File: src/rtl/chess_game_ctrl.sv
// Chess timer game sequencer: chooses the running clock, reloads both counters,
// handles pause/resume, flag fall, per-player move counts and the end-of-game buzzer.
module chess_game_ctrl #(
  parameter int unsigned MOVE_W   = 8,
  parameter int unsigned LOCKOUT  = 4,
  parameter int unsigned BUZZ_LEN = 8
) (
  input  logic              clk,
  input  logic              reset,
  input  logic              start,
  input  logic              pause,
  input  logic              clear,
  input  logic              btn_p1,
  input  logic              btn_p2,
  input  logic [5:0]        time_sel,
  input  logic              zero1,
  input  logic              zero2,
  output logic              enable1,
  output logic              enable2,
  output logic              load,
  output logic              turn,
  output logic              flag1,
  output logic              flag2,
  output logic [MOVE_W-1:0] moves1,
  output logic [MOVE_W-1:0] moves2,
  output logic              buzzer,
  output logic [2:0]        state
);

  localparam int unsigned LOCK_W = (LOCKOUT < 1) ? 1 : $clog2(LOCKOUT + 1);
  localparam int unsigned BUZZ_W = (BUZZ_LEN < 2) ? 1 : $clog2(BUZZ_LEN + 1);

  typedef enum logic [2:0] {
    S_IDLE   = 3'd0,
    S_RUN_P1 = 3'd1,
    S_RUN_P2 = 3'd2,
    S_PAUSED = 3'd3,
    S_OVER   = 3'd4
  } state_t;

  state_t              r_state;
  logic                r_enable1;
  logic                r_enable2;
  logic                r_load;
  logic                r_turn;
  logic                r_flag1;
  logic                r_flag2;
  logic [MOVE_W-1:0]   r_moves1;
  logic [MOVE_W-1:0]   r_moves2;
  logic                r_buzzer;
  logic [LOCK_W-1:0]   r_lock;
  logic [BUZZ_W-1:0]   r_buzz_cnt;
  logic                w_abort;

  // Anything that lands in IDLE: clear from PAUSED/OVER or an illegal state code.
  assign w_abort = (clear && (r_state == S_PAUSED || r_state == S_OVER)) ||
                   !(r_state inside {S_IDLE, S_RUN_P1, S_RUN_P2, S_PAUSED, S_OVER});

  always_ff @(posedge clk) begin
    if (reset || w_abort) begin
      r_state    <= S_IDLE;
      r_enable1  <= 1'b0;
      r_enable2  <= 1'b0;
      r_load     <= 1'b1;
      r_turn     <= 1'b0;
      r_flag1    <= 1'b0;
      r_flag2    <= 1'b0;
      r_moves1   <= '0;
      r_moves2   <= '0;
      r_buzzer   <= 1'b0;
      r_lock     <= '0;
      r_buzz_cnt <= '0;
    end else begin
      case (r_state)
        S_IDLE: begin
          if (start && time_sel != 6'd0) begin
            r_state   <= S_RUN_P1;
            r_load    <= 1'b0;
            r_enable1 <= 1'b1;
            r_turn    <= 1'b0;
            r_lock    <= LOCK_W'(LOCKOUT);
          end
        end

        S_RUN_P1: begin
          if (r_lock != '0) r_lock <= r_lock - LOCK_W'(1);
          if (zero1) begin
            r_state    <= S_OVER;
            r_flag1    <= 1'b1;
            r_enable1  <= 1'b0;
            r_buzzer   <= (BUZZ_LEN != 0);
            r_buzz_cnt <= (BUZZ_LEN != 0) ? BUZZ_W'(BUZZ_LEN - 1) : '0;
          end else if (btn_p1 && r_lock == '0) begin
            r_state   <= S_RUN_P2;
            r_turn    <= 1'b1;
            r_enable1 <= 1'b0;
            r_enable2 <= 1'b1;
            r_lock    <= LOCK_W'(LOCKOUT);
            if (r_moves1 != '1) r_moves1 <= r_moves1 + MOVE_W'(1);
          end else if (pause) begin
            r_state   <= S_PAUSED;
            r_enable1 <= 1'b0;
          end
        end

        S_RUN_P2: begin
          if (r_lock != '0) r_lock <= r_lock - LOCK_W'(1);
          if (zero2) begin
            r_state    <= S_OVER;
            r_flag2    <= 1'b1;
            r_enable2  <= 1'b0;
            r_buzzer   <= (BUZZ_LEN != 0);
            r_buzz_cnt <= (BUZZ_LEN != 0) ? BUZZ_W'(BUZZ_LEN - 1) : '0;
          end else if (btn_p2 && r_lock == '0) begin
            r_state   <= S_RUN_P1;
            r_turn    <= 1'b0;
            r_enable2 <= 1'b0;
            r_enable1 <= 1'b1;
            r_lock    <= LOCK_W'(LOCKOUT);
            if (r_moves2 != '1) r_moves2 <= r_moves2 + MOVE_W'(1);
          end else if (pause) begin
            r_state   <= S_PAUSED;
            r_enable2 <= 1'b0;
          end
        end

        // Resume returns to whoever was on move; the lockout keeps its remaining count.
        S_PAUSED: begin
          if (start) begin
            r_state   <= r_turn ? S_RUN_P2 : S_RUN_P1;
            r_enable1 <= ~r_turn;
            r_enable2 <= r_turn;
          end
        end

        // Buzzer stays high while the down-counter is nonzero, giving BUZZ_LEN cycles in total.
        S_OVER: begin
          r_buzzer <= (r_buzz_cnt != '0);
          if (r_buzz_cnt != '0) r_buzz_cnt <= r_buzz_cnt - BUZZ_W'(1);
        end

        default: r_state <= S_IDLE;
      endcase
    end
  end

  assign enable1 = r_enable1;
  assign enable2 = r_enable2;
  assign load    = r_load;
  assign turn    = r_turn;
  assign flag1   = r_flag1;
  assign flag2   = r_flag2;
  assign moves1  = r_moves1;
  assign moves2  = r_moves2;
  assign buzzer  = r_buzzer;
  assign state   = r_state;

endmodule
File: config.mk
export PLATFORM = asap7
export DESIGN_NAME = chess_game_ctrl
export DESIGN_NICKNAME = d
export VERILOG_FILES = /design/src/rtl/chess_game_ctrl.sv
export SDC_FILE = /design/constraint.sdc
export NUM_CORES = 1
export LEC_CHECK = 0
export BUFFER_PORTS_ARGS = -buffer_cell BUFx2_ASAP7_75t_R
export CORE_AREA = 1.5 1.5 8.9 9.8
export CORNER = WC
export CTS_CLUSTER_DIAMETER = 40
export DETAILED_ROUTE_END_ITERATION = 10
export DIE_AREA = 0 0 10.4 11.3
export PLACE_DENSITY = 0.72
export SLEW_MARGIN = 20
export SYNTH_ARGS = -nofsm -noshare
export SYNTH_HDL_FRONTEND = slang
export SYNTH_SLANG_ARGS = --single-unit
File: constraint.sdc
# times in ps, capacitances in fF
create_clock -name clk -period 1215 [get_ports clk]
set_input_delay 60.75 -clock clk [delete_from_list [all_inputs] [get_ports clk]]
set_output_delay 60.75 -clock clk [all_outputs]
set_load 0.5 [all_outputs]
==> reports/summary.md <==
## Timing
- setup tns final: 0 ps
- Setup Viol. Count Final: 0
- Slew HR: 27.2%
- worst clock skew: 7.95 ps
- unrepaired setup endpoints after global routing: false
- slew of the pin with the lowest slew margin: 233 ps
- Final Critical Period: 513 ps
- total count of hold-check failures in the final report: 0
- post-route fraction of the period consumed by the critical path: 42.2%
- fmax: 1950 MHz
- number of max-slew violations in the final report: 0

## Setup path
- CP Capture Type: flop
- CP Launch Point: state[0]$_SDFFE_PP0P_
- R2R Path Start: state[0]$_SDFFE_PP0P_
- worst-path fanout max: 21
- Setup CP Type: reg -> reg
- startpoint types: flop
- crit path capture: moves1[2]$_SDFFE_PP0P_
- endpoint of the worst-slack reg-to-reg timing path: moves1[2]$_SDFFE_PP0P_
- cell count of the worst reg-to-reg path: 5
- reg-to-reg setup timing slack: 702 ps
- critical path data required time: 1271 ps
- endpoint arrival time on the critical path: 569 ps

## Route
- drt via density: 6.44
- detail-routed net length per standard cell: 1.69 um
- routed length on M2: 212 um
- WL M3: 266 um
- M4 wire len: 53 um
- first-pass detailed-route iteration total: 2
- antenna viol nets, final: 0
- final routed DRC violation total: 0
- total wire length after detailed routing: 553 um
- First DRT Iteration DRCs: 40
- Via Count: 2106

## Logic synthesis
- combined area of all synthesized cells: 28.6 um^2
- most area-consuming cells after synthesis: DFFHQNx1 (34%), NAND2x1 (5.2%), OA21x2 (5.0%)
- total of warnings raised by yosys: 1
- ys flop type: DFFHQNx1
- most numerous cell types in the synthesized netlist: DFFHQNx1 (33), INVx1 (30), NAND2x1 (17), AND3x1 (16), AO21x1 (15)
- average cell area after synthesis: 0.125 um^2
- part of the Yosys area used for sequential elements: 33.7%
- synth unique cells: 38
- syn nets: 243
- post-synthesis cell count: 228
- FF+latch count, synth: 33
- cell type with the largest total area after synthesis: DFFHQNx1
- most common cell in the netlist: DFFHQNx1
- area share of the largest cell type after synthesis: 33.7%
- ys async rst share: 0%

## Global routing
- Tot GR Track Use: 5.92%
- via count of the first global-routing pass: 1979
- maximum number of pins on one net before global-route repair: 22
- wire length of the first global-routing pass: 902 um
- residual overflow from global routing: 0

## Power and ir drop
- relative contribution of combinational cells to total power: 34.0%
- sequential cell fraction of total power: 46.5%
- total chip power: 0.0714 mW
- maximum resistive drop on vdd: 0.640 mV
- portion of total power attributed to the clock network: 19.5%
- internal power summed over all cells: 0.0468 mW
- static leakage power: 420 nW
- sw power: 0.0242 mW
- fraction of power spent switching nets: 33.9%
- cell area power density: 2170 nW/um^2

## Clock network
- number of resized instances in the post-cts repair step: 0
- Bufs on Longest Clock Path: 2
- CTS tree: done
- Setup Fix Bufs, Post-CTS: 0
- cell at the root of the clock tree: BUFx2
- number of buffers inserted during clock tree synthesis: 5
- clock-pin transition on the worst setup and hold timing paths: 48 ps
- clock sinks: 33
- clock latency on the worst-skew pair: 77 ps
- CTS Hold Bufs: 0
- level count of the clock H-tree: 2

## Layout
- Synth-to-Final Area Change: 15.4%
- nets@finish: 281
- number of filler instances in the final layout: 337
- final standard cell count with taps included and fillers excluded: 327
- fraction of layout cells with a size suffix above 1: 38.6%
- antenna cell count: 0

## Die
- die height: 11.3 um
- Die Wd: 10.4 um
- Core Box Area: 59.5 um^2
- number of ports placed on the die boundary: 41
- initial core utilization: 48.1%
- die area: 118 um^2
- row count: 30

## Placed design
- hpwl dp: 432 um
- PortBufs: 40
- routability congestion estimate: 0.533
- DP Cell Count: 319

## Status
- result of the run: complete, no violations

## Flow run
- maxcap violations: 0

## Worst hold path
- HP Class: in -> reg

worst max-delay path, cell delays in order (launching register included):
cell      delay, ps
DFFHQNx1        171
INVx4            42
OA21x2           44
OR2x2            38
AOI21x1         109
AND3x2           82
power by group through the flow:
| stage | Clock (mW) | Combinational, mW | Sequential (mW) |
|---|---|---|---|
| floorplan | 0 | 0.0224 | 0.0330 |
| CTS | 0.0142 | 0.0245 | 0.0332 |
| global placement | 0 | 0.0242 | 0.0343 |
| detailed placement | 0 | 0.0244 | 0.0343 |
| finish | 0.0139 | 0.0243 | 0.0332 |
| global route | 0.0149 | 0.0256 | 0.0335 |
per-layer routing:
metal,vias to the layer above,track usage [%],share of wire [%]
M1,863,-,-
M2,1094,12.1,38
M3,122,11.8,48
M4,27,2.93,9.6
M5,0,2.05,3.6
M6,0,0,0
M7,-,0,0
metrics by stage:
step	area (um^2)	setup WS (ps)	util (%)	hold slack, ps
after detailed placement	32.4	709	54.4	80.3
after global placement	32.4	718	54.4	80.0
final	33.0	702	55.5	40.9
after CTS	33.0	703	55.5	38.8
after global routing	33.0	685	55.5	39.7
after floorplan	28.6	812	-	74.7
worst min-delay path by stage:
stage | from | slack, ps | end | depth (start not counted)
6_report | start | 41 | state[0]$_SDFFE_PP0P_ | 3
5_1_grt | start | 40 | state[0]$_SDFFE_PP0P_ | 3
2_1_floorplan | r_buzz_cnt[3]$_SDFFE_PP0P_ | 75 | r_buzz_cnt[3]$_SDFFE_PP0P_ | 1
3_3_place_gp | r_buzz_cnt[3]$_SDFFE_PP0P_ | 80 | r_buzz_cnt[3]$_SDFFE_PP0P_ | 1
4_1_cts | start | 39 | state[0]$_SDFFE_PP0P_ | 3
3_5_place_dp | r_buzz_cnt[3]$_SDFFE_PP0P_ | 80 | r_buzz_cnt[3]$_SDFFE_PP0P_ | 1
registers in the layout, indices dropped and copies added (netlist names):
name and cells:
state 3, moves1 8, r_lock 3, enable1 1, load 1, flag2 1
r_buzz_cnt 4, flag1 1, enable2 1, buzzer 1, turn 1, moves2 8
cell usage in the layout (no fill, tap or decap), types with 7 or more instances in the layout:
cell / n
AO21x1: 15
OA21x2: 14
NAND2x1: 17
AND2x2: 10
DFFHQNx1: 33
INVx1: 30
AND3x1: 16
BUFx2: 46
AOI21x1: 10
OA211x2: 7
NOR2x1: 8
cells by family (layout without fill, tap and decap cells):
family / after synthesis / in the layout / share of synthesized area [%]
and+or+nand+nor: 94 / 94 / 33.6
AOI/OAI and AO/OA: 55 / 55 / 21.8
buffers and inverters: 42 / 81 / 8.47
DFF: 33 / 33 / 33.7
xor gates and xnor gates: 4 / 4 / 2.45
cell type report:
type / instances / area [um^2] / area share, %
clock inverter: 1 / 0.0729 / 0.221
multi-input combinational: 153 / 16.5 / 50.2
clock buffer: 7 / 0.554 / 1.68
timing repair buffer: 40 / 2.92 / 8.84
sequential: 33 / 9.62 / 29.2
inverter: 33 / 1.53 / 4.64
tap: 60 / 1.75 / 5.30
Power figures use the tool's default switching activity.
